[config.mk]
export PLATFORM = asap7
export DESIGN_NAME = stack_sequencer_flat
export DESIGN_NICKNAME = d
export VERILOG_FILES = /design/src/rtl/stack_sequencer_if.sv /design/src/rtl/stack_sequencer.sv /design/src/flat_wrapper.sv
export SDC_FILE = /design/constraint.sdc
export NUM_CORES = 1
export LEC_CHECK = 0
export BUFFER_PORTS_ARGS = -buffer_cell BUFx2_ASAP7_75t_R
export CORE_MARGIN = 1
export CORE_UTILIZATION = 61
export CORNER = BC
export DETAILED_ROUTE_END_ITERATION = 8
export PLACE_DENSITY = 0.89
export SLEW_MARGIN = 20
export SYNTH_ARGS = -nofsm -noshare
export SYNTH_HDL_FRONTEND = slang
export SYNTH_SLANG_ARGS = --single-unit
[constraint.sdc]
# times in ps, capacitances in fF
create_clock -name clk -period 1051 [get_ports clk]
set_clock_uncertainty 15 [all_clocks]
set_input_delay 315.3 -clock clk [delete_from_list [all_inputs] [get_ports clk]]
set_output_delay 315.3 -clock clk [all_outputs]
set_load 5 [all_outputs]
[src/rtl/stack_sequencer_if.sv]
// Request, data-memory and result signals of the stack sequencer.
// slave is the sequencer side; master is the pipeline/memory side.
interface stack_sequencer_if;
    logic        req_valid;
    logic [2:0]  req_op;
    logic        req_ready;
    logic [31:0] pc_in;
    logic [3:0]  flags_in;
    logic [15:0] reg_in;
    logic [31:0] mem_addr;
    logic        mem_we;
    logic        mem_re;
    logic [15:0] mem_wdata;
    logic [15:0] mem_rdata;
    logic        stall;
    logic [31:0] sp_out;
    logic [15:0] pop_reg;
    logic [31:0] pop_pc;
    logic [3:0]  pop_flags;
    logic        done;
    logic        stk_err;

    modport slave (
        input  req_valid, req_op, pc_in, flags_in, reg_in, mem_rdata,
        output req_ready, mem_addr, mem_we, mem_re, mem_wdata, stall,
               sp_out, pop_reg, pop_pc, pop_flags, done, stk_err
    );

    modport master (
        output req_valid, req_op, pc_in, flags_in, reg_in, mem_rdata,
        input  req_ready, mem_addr, mem_we, mem_re, mem_wdata, stall,
               sp_out, pop_reg, pop_pc, pop_flags, done, stk_err
    );
endinterface

[src/rtl/stack_sequencer.sv]
// Stack-pointer owner: splits PUSH/POP/CALL/RET/INT/RTI into 16-bit memory beats.
// Pushes write then decrement; pops increment and read SP+1, with data one cycle later.
module stack_sequencer #(
    parameter logic [31:0] SP_INIT = 32'h000F_FFFF
) (
    input  logic clk,
    input  logic rst,
    stack_sequencer_if.slave bus
);
    typedef enum logic [2:0] {IDLE, WR, RD, WAIT, DONE} state_t;

    localparam logic [2:0] OP_PUSH = 3'd0;
    localparam logic [2:0] OP_POP  = 3'd1;
    localparam logic [2:0] OP_CALL = 3'd2;
    localparam logic [2:0] OP_RET  = 3'd3;
    localparam logic [2:0] OP_INT  = 3'd4;
    localparam logic [2:0] OP_RTI  = 3'd5;

    function automatic logic [1:0] beats(input logic [2:0] op);
        case (op)
            OP_PUSH, OP_POP: beats = 2'd1;
            OP_CALL, OP_RET: beats = 2'd2;
            default:         beats = 2'd3;
        endcase
    endfunction

    state_t      state, state_d;
    logic [31:0] sp;
    logic [2:0]  op_q;
    logic [31:0] pc_q;
    logic [3:0]  flags_q;
    logic [15:0] reg_q;
    logic [1:0]  beat;
    logic        err_q;
    logic        cap_vld;
    logic [1:0]  cap_idx;
    logic [15:0] pop_reg_q;
    logic [31:0] pop_pc_q;
    logic [3:0]  pop_flags_q;

    logic        accept, req_is_pop, underflow, last_beat;
    logic [31:0] mem_addr;
    logic [15:0] mem_wdata, wr_word;
    logic        mem_we, mem_re;

    assign accept     = bus.req_valid && (state == IDLE) && (bus.req_op <= OP_RTI);
    assign req_is_pop = (bus.req_op == OP_POP) || (bus.req_op == OP_RET) || (bus.req_op == OP_RTI);
    assign underflow  = (SP_INIT - sp) < {30'd0, beats(bus.req_op)};
    assign last_beat  = (beat == beats(op_q) - 2'd1);

    always_ff @(posedge clk or posedge rst) begin
        if (rst) state <= IDLE;
        else     state <= state_d;
    end

    always_comb begin
        state_d   = state;
        mem_addr  = 32'd0;
        mem_wdata = 16'd0;
        mem_we    = 1'b0;
        mem_re    = 1'b0;
        // First beat of CALL/INT carries the PC high half; INT ends with flags.
        case (op_q)
            OP_PUSH: wr_word = reg_q;
            OP_CALL: wr_word = (beat == 2'd0) ? pc_q[31:16] : pc_q[15:0];
            default: wr_word = (beat == 2'd0) ? pc_q[31:16] :
                               (beat == 2'd1) ? pc_q[15:0]  : {12'd0, flags_q};
        endcase
        case (state)
            IDLE: if (accept) begin
                if (req_is_pop) state_d = underflow ? DONE : RD;
                else            state_d = WR;
            end
            WR: begin
                mem_we    = 1'b1;
                mem_addr  = sp;
                mem_wdata = wr_word;
                if (last_beat) state_d = DONE;
            end
            RD: begin
                mem_re   = 1'b1;
                mem_addr = sp + 32'd1;
                if (last_beat) state_d = WAIT;
            end
            WAIT:    state_d = DONE;
            DONE:    state_d = IDLE;
            default: state_d = IDLE;
        endcase
    end

    always_ff @(posedge clk or posedge rst) begin
        if (rst) begin
            sp          <= SP_INIT;
            op_q        <= 3'd0;
            pc_q        <= 32'd0;
            flags_q     <= 4'd0;
            reg_q       <= 16'd0;
            beat        <= 2'd0;
            err_q       <= 1'b0;
            cap_vld     <= 1'b0;
            cap_idx     <= 2'd0;
            pop_reg_q   <= 16'd0;
            pop_pc_q    <= 32'd0;
            pop_flags_q <= 4'd0;
        end else begin
            cap_vld <= (state == RD);
            cap_idx <= beat;
            if (accept) begin
                op_q    <= bus.req_op;
                pc_q    <= bus.pc_in;
                flags_q <= bus.flags_in;
                reg_q   <= bus.reg_in;
                beat    <= 2'd0;
                err_q   <= req_is_pop && underflow;
            end
            if (state == WR) begin
                sp   <= sp - 32'd1;
                beat <= beat + 2'd1;
            end
            if (state == RD) begin
                sp   <= sp + 32'd1;
                beat <= beat + 2'd1;
            end
            // Read data lands one cycle after its beat, so WAIT collects the last word.
            if (cap_vld) begin
                case (op_q)
                    OP_POP: pop_reg_q <= bus.mem_rdata;
                    OP_RET: if (cap_idx == 2'd0) pop_pc_q[15:0]  <= bus.mem_rdata;
                            else                 pop_pc_q[31:16] <= bus.mem_rdata;
                    OP_RTI: if (cap_idx == 2'd0)      pop_flags_q     <= bus.mem_rdata[3:0];
                            else if (cap_idx == 2'd1) pop_pc_q[15:0]  <= bus.mem_rdata;
                            else                      pop_pc_q[31:16] <= bus.mem_rdata;
                    default: ;
                endcase
            end
        end
    end

    assign bus.req_ready = (state == IDLE);
    assign bus.stall     = (state != IDLE);
    assign bus.done      = (state == DONE);
    assign bus.stk_err   = (state == DONE) && err_q;
    assign bus.mem_addr  = mem_addr;
    assign bus.mem_wdata = mem_wdata;
    assign bus.mem_we    = mem_we;
    assign bus.mem_re    = mem_re;
    assign bus.sp_out    = sp;
    assign bus.pop_reg   = pop_reg_q;
    assign bus.pop_pc    = pop_pc_q;
    assign bus.pop_flags = pop_flags_q;
endmodule
[src/flat_wrapper.sv]
// flat-port wrapper written by rule: the top's interface ports become plain ports
module stack_sequencer_flat 
#(
    parameter logic [31:0] SP_INIT = 32'h000F_FFFF
)
  (clk, rst, bus_req_valid, bus_req_op, bus_pc_in, bus_flags_in, bus_reg_in, bus_mem_rdata, bus_req_ready, bus_mem_addr, bus_mem_we, bus_mem_re, bus_mem_wdata, bus_stall, bus_sp_out, bus_pop_reg, bus_pop_pc, bus_pop_flags, bus_done, bus_stk_err);
  stack_sequencer_if bus_i ();
  input  logic clk;
  input  logic rst;
  input wire logic [$bits(bus_i.req_valid)-1:0] bus_req_valid;
  input wire logic [$bits(bus_i.req_op)-1:0] bus_req_op;
  input wire logic [$bits(bus_i.pc_in)-1:0] bus_pc_in;
  input wire logic [$bits(bus_i.flags_in)-1:0] bus_flags_in;
  input wire logic [$bits(bus_i.reg_in)-1:0] bus_reg_in;
  input wire logic [$bits(bus_i.mem_rdata)-1:0] bus_mem_rdata;
  output wire logic [$bits(bus_i.req_ready)-1:0] bus_req_ready;
  output wire logic [$bits(bus_i.mem_addr)-1:0] bus_mem_addr;
  output wire logic [$bits(bus_i.mem_we)-1:0] bus_mem_we;
  output wire logic [$bits(bus_i.mem_re)-1:0] bus_mem_re;
  output wire logic [$bits(bus_i.mem_wdata)-1:0] bus_mem_wdata;
  output wire logic [$bits(bus_i.stall)-1:0] bus_stall;
  output wire logic [$bits(bus_i.sp_out)-1:0] bus_sp_out;
  output wire logic [$bits(bus_i.pop_reg)-1:0] bus_pop_reg;
  output wire logic [$bits(bus_i.pop_pc)-1:0] bus_pop_pc;
  output wire logic [$bits(bus_i.pop_flags)-1:0] bus_pop_flags;
  output wire logic [$bits(bus_i.done)-1:0] bus_done;
  output wire logic [$bits(bus_i.stk_err)-1:0] bus_stk_err;
  assign bus_i.req_valid = bus_req_valid;
  assign bus_i.req_op = bus_req_op;
  assign bus_i.pc_in = bus_pc_in;
  assign bus_i.flags_in = bus_flags_in;
  assign bus_i.reg_in = bus_reg_in;
  assign bus_i.mem_rdata = bus_mem_rdata;
  assign bus_req_ready = bus_i.req_ready;
  assign bus_mem_addr = bus_i.mem_addr;
  assign bus_mem_we = bus_i.mem_we;
  assign bus_mem_re = bus_i.mem_re;
  assign bus_mem_wdata = bus_i.mem_wdata;
  assign bus_stall = bus_i.stall;
  assign bus_sp_out = bus_i.sp_out;
  assign bus_pop_reg = bus_i.pop_reg;
  assign bus_pop_pc = bus_i.pop_pc;
  assign bus_pop_flags = bus_i.pop_flags;
  assign bus_done = bus_i.done;
  assign bus_stk_err = bus_i.stk_err;
  stack_sequencer #(.SP_INIT(SP_INIT)) u_core (.clk(clk), .rst(rst), .bus(bus_i));
endmodule
==> results.py, run 1 <==
metrics = {
    "run_status": {
        "status": "completed",
    },
    "final_layout": {
        "antenna_cells": 0,
        "final_nets": 1336,
        "synthToLayoutAreaGrowth_pct": 18.8,
        "fin_util_pct": 74.6,
        "drive_gt1_share_pct": 37.6,
        "fillers": 1060,
    },
    "floorplan": {
        "die_area_um2": 278,
        "die_x_um": 16.7,
        "coreArea_um2": 209,
        "io_pins": 212,
        "initial_utilization_pct": 62.8,
        "fp-row-count": 53,
        "dieHeight_um": 16.7,
    },
    "sta": {
        "worst_slew_pin_slew_ps": 227,
        "slew_headroom_pct": 29.0,
        "setup_ws_ps": 265,
        "slew_viol_final": 0,
        "hold_violations": 0,
        "rsz0062_at_grt": "false",
        "setup_tns_ps": 0,
        "setup_violations": 0,
        "period_minus_slack_ps": 786,
        "finalCritPeriodShare_pct": 74.8,
        "clock.fmax_ghz": 1.27,
    },
    "worst_setup_path": {
        "worstSetupEndpointType": "output pin",
        "crit_required_ps": 721,
        "path_max_fanout": 34,
        "regToRegStartpoint": "u_core.state[1]",
        "criticalPathCategory": "flip-flop to output pin",
        "r2r_end": "u_core.bus.sp_out[27]",
        "ff2ff_path_depth": 7,
        "r2r_slack_ps": 575,
        "worst_setup_path_start_kind": "flip-flop",
        "crit_arrival_ps": 456,
    },
    "synth": {
        "yosys_warnings": 1,
        "syn_inst": 960,
        "postSynthAreaPerCell_um2": 0.137,
        "synth-seq-cells": 148,
        "syn_area_um2": 131,
        "synth.distinct_cells": 39,
        "ys_seq_area_share_pct": 42.8,
    },
    "grt": {
        "grt.overflow.total": 0,
        "grt_pass1_wl_um": 4550,
        "grt_max_degree": 76,
        "grt_pass1_vias": 9280,
        "track_usage_pct": 12.4,
    },
    "clock_tree": {
        "clock-root-buffer": "BUFx4",
        "insertion_delay_ps": 63,
        "cts_tree": "built",
        "clock-sinks": 148,
        "ctsHoldBuffers": 0,
        "path_clk_slew_ps": 12,
        "clockBufferDepth": 2,
        "h-tree-depth": 4,
        "cts_resized": 0,
        "cts_setup_buffers": 0,
        "cts_buffers": 17,
    },
    "run": {
        "drv_cap": 0,
    },
    "min_path": {
        "hold_depth": 2,
        "whs_endpoint": "u_core.bus.pop_pc[12]",
        "hold_path_class": "flip-flop to flip-flop",
        "hold_start": "u_core.bus.pop_pc[12]",
    },
    "detailed_routing": {
        "vias": 10100,
        "wl_um": 2850,
        "via_per_inst": 7.35,
        "dr.first_iter.drc_count": 351,
        "wire_per_inst_um": 2.06,
        "drtAntennaViolNets": 0,
        "drc_errors": 0,
        "drt_pre_antenna_iters": 6,
    },
    "place": {
        "portBuffers": 211,
        "dp_slack_ps": 337,
        "place_congestion": 0.589,
        "place_hpwl_um": 2020,
    },
    "power_and_ir_drop": {
        "finalPower_mw": 1.41,
        "leakagePower_nw": 77.9,
        "power_density_nw_per_um2": 9070,
        "ir_drop_mv": 2.53,
    },
}
==> cell usage in the layout, fill, tap and decap left out, drive strengths merged, types with 15 or more instances in the layout <==
master / instances
NOR2: 28
AND3: 36
DFFASRHQN: 148
INV: 118
TIEHI: 148
AND4: 15
XNOR2: 33
BUF: 235
OA21: 134
AO21: 82
NAND2: 126
OR3: 21
AND2: 29
==> where the power goes <==
part | total (mW) | switching, mW | internal, mW
Clock | 0.199 | 0.0922 | 0.106
Combinational | 0.762 | 0.392 | 0.369
Sequential | 0.451 | 0.124 | 0.327
==> cells by family (layout without fill, tap and decap cells) <==
family	Yosys count	after routing	synth area share (%)
other	1	148	0.0334
and+or+nand+nor	305	305	21.7
buffers and inverters	187	355	8.31
DFF	148	148	42.8
xor gates and xnor gates	33	33	4.06
AOI/OAI and AO/OA	286	286	23.1
==> worst max path at each step <==
| stage | start | endpoint | slack [ps] |
|---|---|---|---|
| final | u_core.state[1] | bus_mem_addr[30] | 265 |
| after global routing | u_core.state[1] | bus_mem_addr[30] | 247 |
| after CTS | u_core.state[1] | bus_mem_addr[30] | 270 |
| after detailed placement | u_core.state[1] | bus_mem_addr[30] | 337 |
| after global placement | u_core.state[1] | bus_mem_addr[30] | 342 |
| after floorplan | rst | u_core.bus.sp_out[0] | 314 |
==> final cells by class <==
class                   count  area, um2  share of cell area [%]
clock buffers              20       3.75                    2.41
well taps                 106       3.09                    1.99
multi-input cells         624       64.2                    41.2
repair buffers            215       15.8                    10.1
tie cells                 148       6.47                    4.16
clock inverters            12       1.56                    1.00
inverters                 108       4.75                    3.05
flip-flops and latches    148       56.1                    36.0
==> synthesized netlist by cell type, drive strengths merged <==
cell type,n,area [um2]
OA33,3,0.437
NOR3,6,0.962
NOR2,28,2.45
AOI21,4,0.467
OR2,9,0.816
AND4,15,1.53
OAI21,14,1.63
AO32,13,1.52
AO33,1,0.146
OA221,1,0.233
AO22,5,0.656
DFFASRHQN,148,56.1
AOI211,1,0.175
OR3,21,1.92
AND3,36,3.15
AO21,82,7.17
XNOR2,33,5.32
OR5,7,0.816
OR4,12,1.24
INV,108,4.72
OA21,134,13.7
AO221,4,0.583
AOI22,1,0.146
NAND2,126,11.0
OA222,11,1.92
TIEHI,1,0.0437
OA211,8,0.933
OAI22,4,0.583
NAND3,3,0.481
BUF,79,6.17
AND2,29,2.54
AND5,13,1.52
==> metal layers <==
layer / up-vias / wire length (um) / GRT usage (%)
M4: 126 / 401 / 3.59
M3: 910 / 1380 / 23.9
M6: 0 / 0 / 0
M1: 3720 / - / -
M2: 5393 / 966 / 30.0
M7: - / 0 / 0
M5: 0 / 99 / 3.57
==> stage by stage <==
step                      std cells  hold slack, ps  area, um2
after global routing           1381            34.5        156
final                          1381            33.1        156
after global placement         1349            32.8        150
after floorplan                1107            31.2        138
after detailed placement       1349            32.7        150
after CTS                      1381            33.1        156
==> critical path, cell delays in order (launching register included) <==
cell and delay (ps):
DFFASRHQNx1 67, INVx1 13, OR3x1 92, INVx1 125
AND2x2 41, OR3x1 20, BUFx2 20
Power figures use the tool's default switching activity.
==> run 2: changes to the inputs <==
--- a/config.mk
+++ b/config.mk
@@ -7,10 +7,10 @@
 export LEC_CHECK = 0
 export BUFFER_PORTS_ARGS = -buffer_cell BUFx2_ASAP7_75t_R
 export CORE_MARGIN = 1
-export CORE_UTILIZATION = 61
+export CORE_UTILIZATION = 51
 export CORNER = BC
 export DETAILED_ROUTE_END_ITERATION = 8
-export PLACE_DENSITY = 0.89
+export PLACE_DENSITY = 0.8
 export SLEW_MARGIN = 20
 export SYNTH_ARGS = -nofsm -noshare
 export SYNTH_HDL_FRONTEND = slang
==> constraint.sdc (replaced) <==
# times in ps, capacitances in fF
create_clock -name clk -period 700 [get_ports clk]
set_clock_uncertainty 15 [all_clocks]
set_input_delay 210 -clock clk [delete_from_list [all_inputs] [get_ports clk]]
set_output_delay 210 -clock clk [all_outputs]
set_load 5 [all_outputs]
==> run 2 against run 1 <==
Combinational power rose by 50%. Sequential power is 50% higher. Utilization is 13 points lower. Die area up 17%. Clock power is 55% higher. Count of clock-buffer cells in the layout fell by 2. Design area rose by 1.3%. Sequential share of layout area is 0.47 points lower. Critical path type unchanged.
==> results.py, run 2 (synthesis results as in run 1) <==
metrics = {
    "final_layout": {
        "synthToLayoutAreaGrowth_pct": 20.3,
        "final_cell_mix": "BUFx2 (212), DFFASRHQNx1 (148), TIEHIx1 (148)",
        "final_nets": 1339,
        "multi_input_area_um2": 64.2,
        "drive_gt1_share_pct": 37.7,
        "antenna_cells": 0,
        "layout_commonest_cell": "BUFx2",
        "seqCellArea_um2": 56.1,
        "fillers": 1416,
    },
    "detailed_routing": {
        "drt_pre_antenna_iters": 4,
        "wl_um": 2920,
        "vias": 10200,
        "drtAntennaViolNets": 0,
        "wire_per_inst_um": 2.09,
        "drc_errors": 0,
        "wl_m2_um": 1050,
        "via_per_inst": 7.30,
        "dr_wl_m3_um": 1370,
        "dr.first_iter.drc_count": 317,
        "m4WireLength_um": 373,
    },
    "clock_tree": {
        "h-tree-depth": 4,
        "clockBufferDepth": 2,
        "cts_tree": "built",
        "cts_setup_buffers": 0,
        "insertion_delay_ps": 62,
        "path_clk_slew_ps": 15,
        "cts_resized": 0,
        "clock-root-buffer": "BUFx4",
        "clock-sinks": 148,
        "cts_buffers": 17,
        "ctsHoldBuffers": 0,
    },
    "worst_setup_path": {
        "crit_slowest_cell": "OR4x1",
        "critPathMaxStageDelay_ps": 78,
        "crit_arrival_ps": 381,
        "criticalPathCategory": "flip-flop to output pin",
        "path_buf_inv": 1,
        "worst_setup_path_start_kind": "flip-flop",
        "crit_required_ps": 475,
        "crit_family": "simple AND/OR/NAND/NOR gates",
        "path_max_fanout": 21,
        "path_cells": "OR4x1 -> OR4x1 -> OR3x1 -> OA211x2 -> OR3x1 -> BUFx2",
        "worstSetupEndpointType": "output pin",
    },
    "grt": {
        "grt_pass1_wl_um": 4550,
        "grt.overflow.total": 0,
        "grt_max_degree": 63,
        "grt_pass1_vias": 9080,
        "track_usage_pct": 10.7,
    },
    "floorplan": {
        "die_x_um": 18.0,
        "dieHeight_um": 18.0,
        "initial_utilization_pct": 51.5,
        "die_area_um2": 325,
        "fp-row-count": 59,
        "io_pins": 212,
        "coreArea_um2": 255,
    },
    "sta": {
        "hold_violations": 0,
        "worst_slew_pin_slew_ps": 229,
        "whs_ps": 33.5,
        "slew_viol_final": 0,
        "setup_tns_ps": 0,
        "finalCritPeriodShare_pct": 86.5,
        "clock.fmax_ghz": 1.65,
        "setup_violations": 0,
        "slew_headroom_pct": 28.3,
        "rsz0062_at_grt": "false",
        "period_minus_slack_ps": 606,
    },
    "power_and_ir_drop": {
        "leakagePower_nw": 78.5,
        "ir_drop_mv": 4.90,
        "power_density_nw_per_um2": 13500,
    },
    "place": {
        "place_hpwl_um": 2120,
        "place_congestion": 0.593,
        "portBuffers": 211,
    },
    "run_status": {
        "status": "completed",
    },
    "min_path": {
        "hold_path_class": "flip-flop to flip-flop",
    },
    "run": {
        "drv_cap": 0,
    },
}
-- run 2: power breakdown --
part | total, mW | switching [mW] | internal [mW]
Clock | 0.308 | 0.153 | 0.154
Combinational | 1.14 | 0.592 | 0.546
Sequential | 0.677 | 0.186 | 0.491
-- run 2: worst register-to-register path, stage by stage, from the launching register on --
cell         delay (ps)
DFFASRHQNx1          70
AND3x1               36
NAND3x2              94
BUFx6f               52
OA21x2               57
-- run 2: path summary, 6_finish.rpt --
check | slack, ps | to | startpoint | cells past startpoint
max | 94 | bus_mem_addr[30] | u_core.bus.sp_out[2] | 6
max reg2reg | 362 | u_core.pc_q[11] | u_core.state[1] | 4
max in group asynchronous | 403 | u_core.pc_q[5] | rst | 3
min | 33 | u_core.bus.pop_pc[29] | u_core.bus.pop_pc[29] | 2
min reg2reg | 33 | u_core.bus.pop_pc[29] | u_core.bus.pop_pc[29] | 2
min in group asynchronous | 152 | u_core.bus.sp_out[26] | rst | 2
-- run 2: per-stage QoR --
stage / std cells / worst slack (ps) / total power, mW / utilization (%) / cell area (um2)
floorplan: 1107 / 68.7 / 1.62 / - / 138
global placement: 1364 / 171 / 1.81 / 59.4 / 151
detailed placement: 1364 / 169 / 1.82 / 59.4 / 151
CTS: 1396 / 99.5 / 2.12 / 62.0 / 158
global route: 1396 / 86.6 / 2.19 / 62.0 / 158
finish: 1396 / 94.4 / 2.12 / 62.0 / 158
-- run 2: area by class of cell --
class / count / share of cell area [%]
multi-input cells: 624 / 40.7
flip-flops and latches: 148 / 35.6
repair buffers: 218 / 10.3
tie cells: 148 / 4.10
inverters: 108 / 3.01
clock buffers: 18 / 2.18
well taps: 118 / 2.18
clock inverters: 14 / 2.01
-- run 2: per-layer routing --
layer	GRT usage (%)	part of all wire [%]	vias up
M1	-	-	3727
M2	25.7	36	5527
M3	20.3	47	796
M4	3.29	13	145
M5	3.50	4.4	2
M6	0	0	0
M7	0	0	-
==> run 3: changes to the inputs <==
--- a/config.mk
+++ b/config.mk
@@ -11,6 +11,7 @@
 export CORNER = BC
 export DETAILED_ROUTE_END_ITERATION = 8
 export PLACE_DENSITY = 0.8
+export REMOVE_ABC_BUFFERS = 1
 export SLEW_MARGIN = 20
 export SYNTH_ARGS = -nofsm -noshare
 export SYNTH_HDL_FRONTEND = slang
==> run 3 against run 2 <==
Combinational power about the same. Clock power increased by 3%. Non-clock buffer count unchanged. Setup slack got worse by 19 ps.
==> results.py, run 3 (synthesis results as in run 1) <==
metrics = {
    "final_layout": {
        "fin_area_um2": 158,
        "synthToLayoutAreaGrowth_pct": 20.5,
        "drive_gt1_share_pct": 37.7,
        "fin_util_pct": 62.0,
        "layout_commonest_cell": "BUFx2",
        "final_nets": 1339,
        "stdcell_count": 1396,
        "final_cell_mix": "BUFx2 (211), DFFASRHQNx1 (148), TIEHIx1 (148)",
        "antenna_cells": 0,
    },
    "floorplan": {
        "die_area_um2": 325,
        "die_x_um": 18.0,
        "io_pins": 212,
        "initial_utilization_pct": 51.5,
        "dieHeight_um": 18.0,
        "fp-row-count": 59,
        "coreArea_um2": 255,
    },
    "worst_setup_path": {
        "path_buf_inv": 3,
        "worstSetupEndpointType": "output pin",
        "path_max_fanout": 44,
        "path_cells": "NAND2x1 -> OR2x2 -> INVx1 -> BUFx3 -> OA21x2 -> OA21x2 -> OR2x2 -> BUFx2",
        "crit_arrival_ps": 400,
        "crit_family": "buffers and inverters",
        "criticalPathCategory": "flip-flop to output pin",
        "critPathMaxStageDelay_ps": 56,
        "worst_setup_path_start_kind": "flip-flop",
        "crit_slowest_cell": "INVx1",
        "crit_required_ps": 475,
    },
    "clock_tree": {
        "cts_buffers": 17,
        "insertion_delay_ps": 64,
        "clock-root-buffer": "BUFx4",
        "h-tree-depth": 4,
        "clockBufferDepth": 2,
        "path_clk_slew_ps": 14,
        "clock-sinks": 148,
        "cts_tree": "built",
        "cts_setup_buffers": 0,
        "cts_resized": 0,
        "ctsHoldBuffers": 0,
    },
    "run": {
        "drv_cap": 0,
    },
    "sta": {
        "setup_violations": 0,
        "worst_slew_pin_slew_ps": 239,
        "finalCritPeriodShare_pct": 89.2,
        "slew_headroom_pct": 25.5,
        "setup_ws_ps": 75.4,
        "period_minus_slack_ps": 625,
        "clock.fmax_ghz": 1.60,
        "setup_tns_ps": 0,
        "slew_viol_final": 0,
        "rsz0062_at_grt": "false",
        "hold_violations": 0,
    },
    "place": {
        "place_congestion": 0.547,
        "place_hpwl_um": 2030,
        "placed_cell_area_um2": 151,
        "portBuffers": 211,
        "dp_cells": 1364,
        "dp_slack_ps": 153,
    },
    "detailed_routing": {
        "dr_wl_m3_um": 1390,
        "wl_m2_um": 1010,
        "dr.first_iter.drc_count": 302,
        "wl_um": 2860,
        "drc_errors": 0,
        "wire_per_inst_um": 2.05,
        "drtAntennaViolNets": 0,
        "drt_pre_antenna_iters": 4,
        "m4WireLength_um": 349,
        "via_per_inst": 7.25,
        "vias": 10100,
    },
    "grt": {
        "grt_pass1_vias": 9415,
        "grt_max_degree": 67,
        "grt.overflow.total": 0,
        "grt_pass1_wl_um": 4620,
        "track_usage_pct": 10.7,
    },
    "min_path": {
        "hold_path_class": "flip-flop to flip-flop",
    },
    "run_status": {
        "status": "completed",
    },
    "power_and_ir_drop": {
        "leakagePower_nw": 78.7,
        "power_density_nw_per_um2": 13500,
        "ir_drop_mv": 4.67,
    },
}
## run 3: layer usage
metal	global-route usage, %	up-vias	part of all wire, %
M1	-	3727	-
M2	25.5	5451	35
M3	21.5	803	48
M4	2.77	139	12
M5	3.06	0	4.0
M6	0	0	0
M7	0	-	0
## run 3: final timing paths
| check | slack [ps] | cells past startpoint | startpoint | endpoint |
|---|---|---|---|---|
| max | 75 | 8 | u_core.state[0] | bus_mem_addr[10] |
| min in group asynchronous | 144 | 2 | rst | u_core.bus.sp_out[24] |
| min | 33 | 2 | u_core.reg_q[4] | u_core.reg_q[4] |
| min reg2reg | 33 | 2 | u_core.reg_q[4] | u_core.reg_q[4] |
| max in group asynchronous | 403 | 3 | rst | u_core.pc_q[18] |
| max reg2reg | 344 | 7 | u_core.state[0] | u_core.bus.sp_out[1] |
## run 3: layout make-up
class	instances	area [um2]
timing repair buffer	218	16.1
inverter	108	4.75
tap	118	3.44
sequential	148	56.1
clock inverter	14	3.32
tie	148	6.47
clock buffer	18	3.60
fill	1366	96.6
multi-input combinational	624	64.2
## run 3: metrics by stage
stage	total power [mW]	hold slack [ps]
4_1_cts	2.13	33.1
3_3_place_gp	1.80	32.6
6_report	2.13	33.2
5_1_grt	2.20	34.5
3_5_place_dp	1.81	32.6
2_1_floorplan	1.59	31.2
## run 3: power by group
group / switching [mW] / leakage [nW] / internal (mW)
Sequential: 0.167 / 17.1 / 0.491
Combinational: 0.604 / 56.8 / 0.549
Clock: 0.155 / 4.77 / 0.163
Total: 0.926 / 78.7 / 1.20
## run 3: worst register-to-register path, delay by kind of cell, from the launching register on
kind,cells,stage delay (ps)
AOI/OAI and AO/OA,1,17
buffers and inverters,2,101
DFF,1,56
and+or+nand+nor,3,131
xor gates and xnor gates,1,20
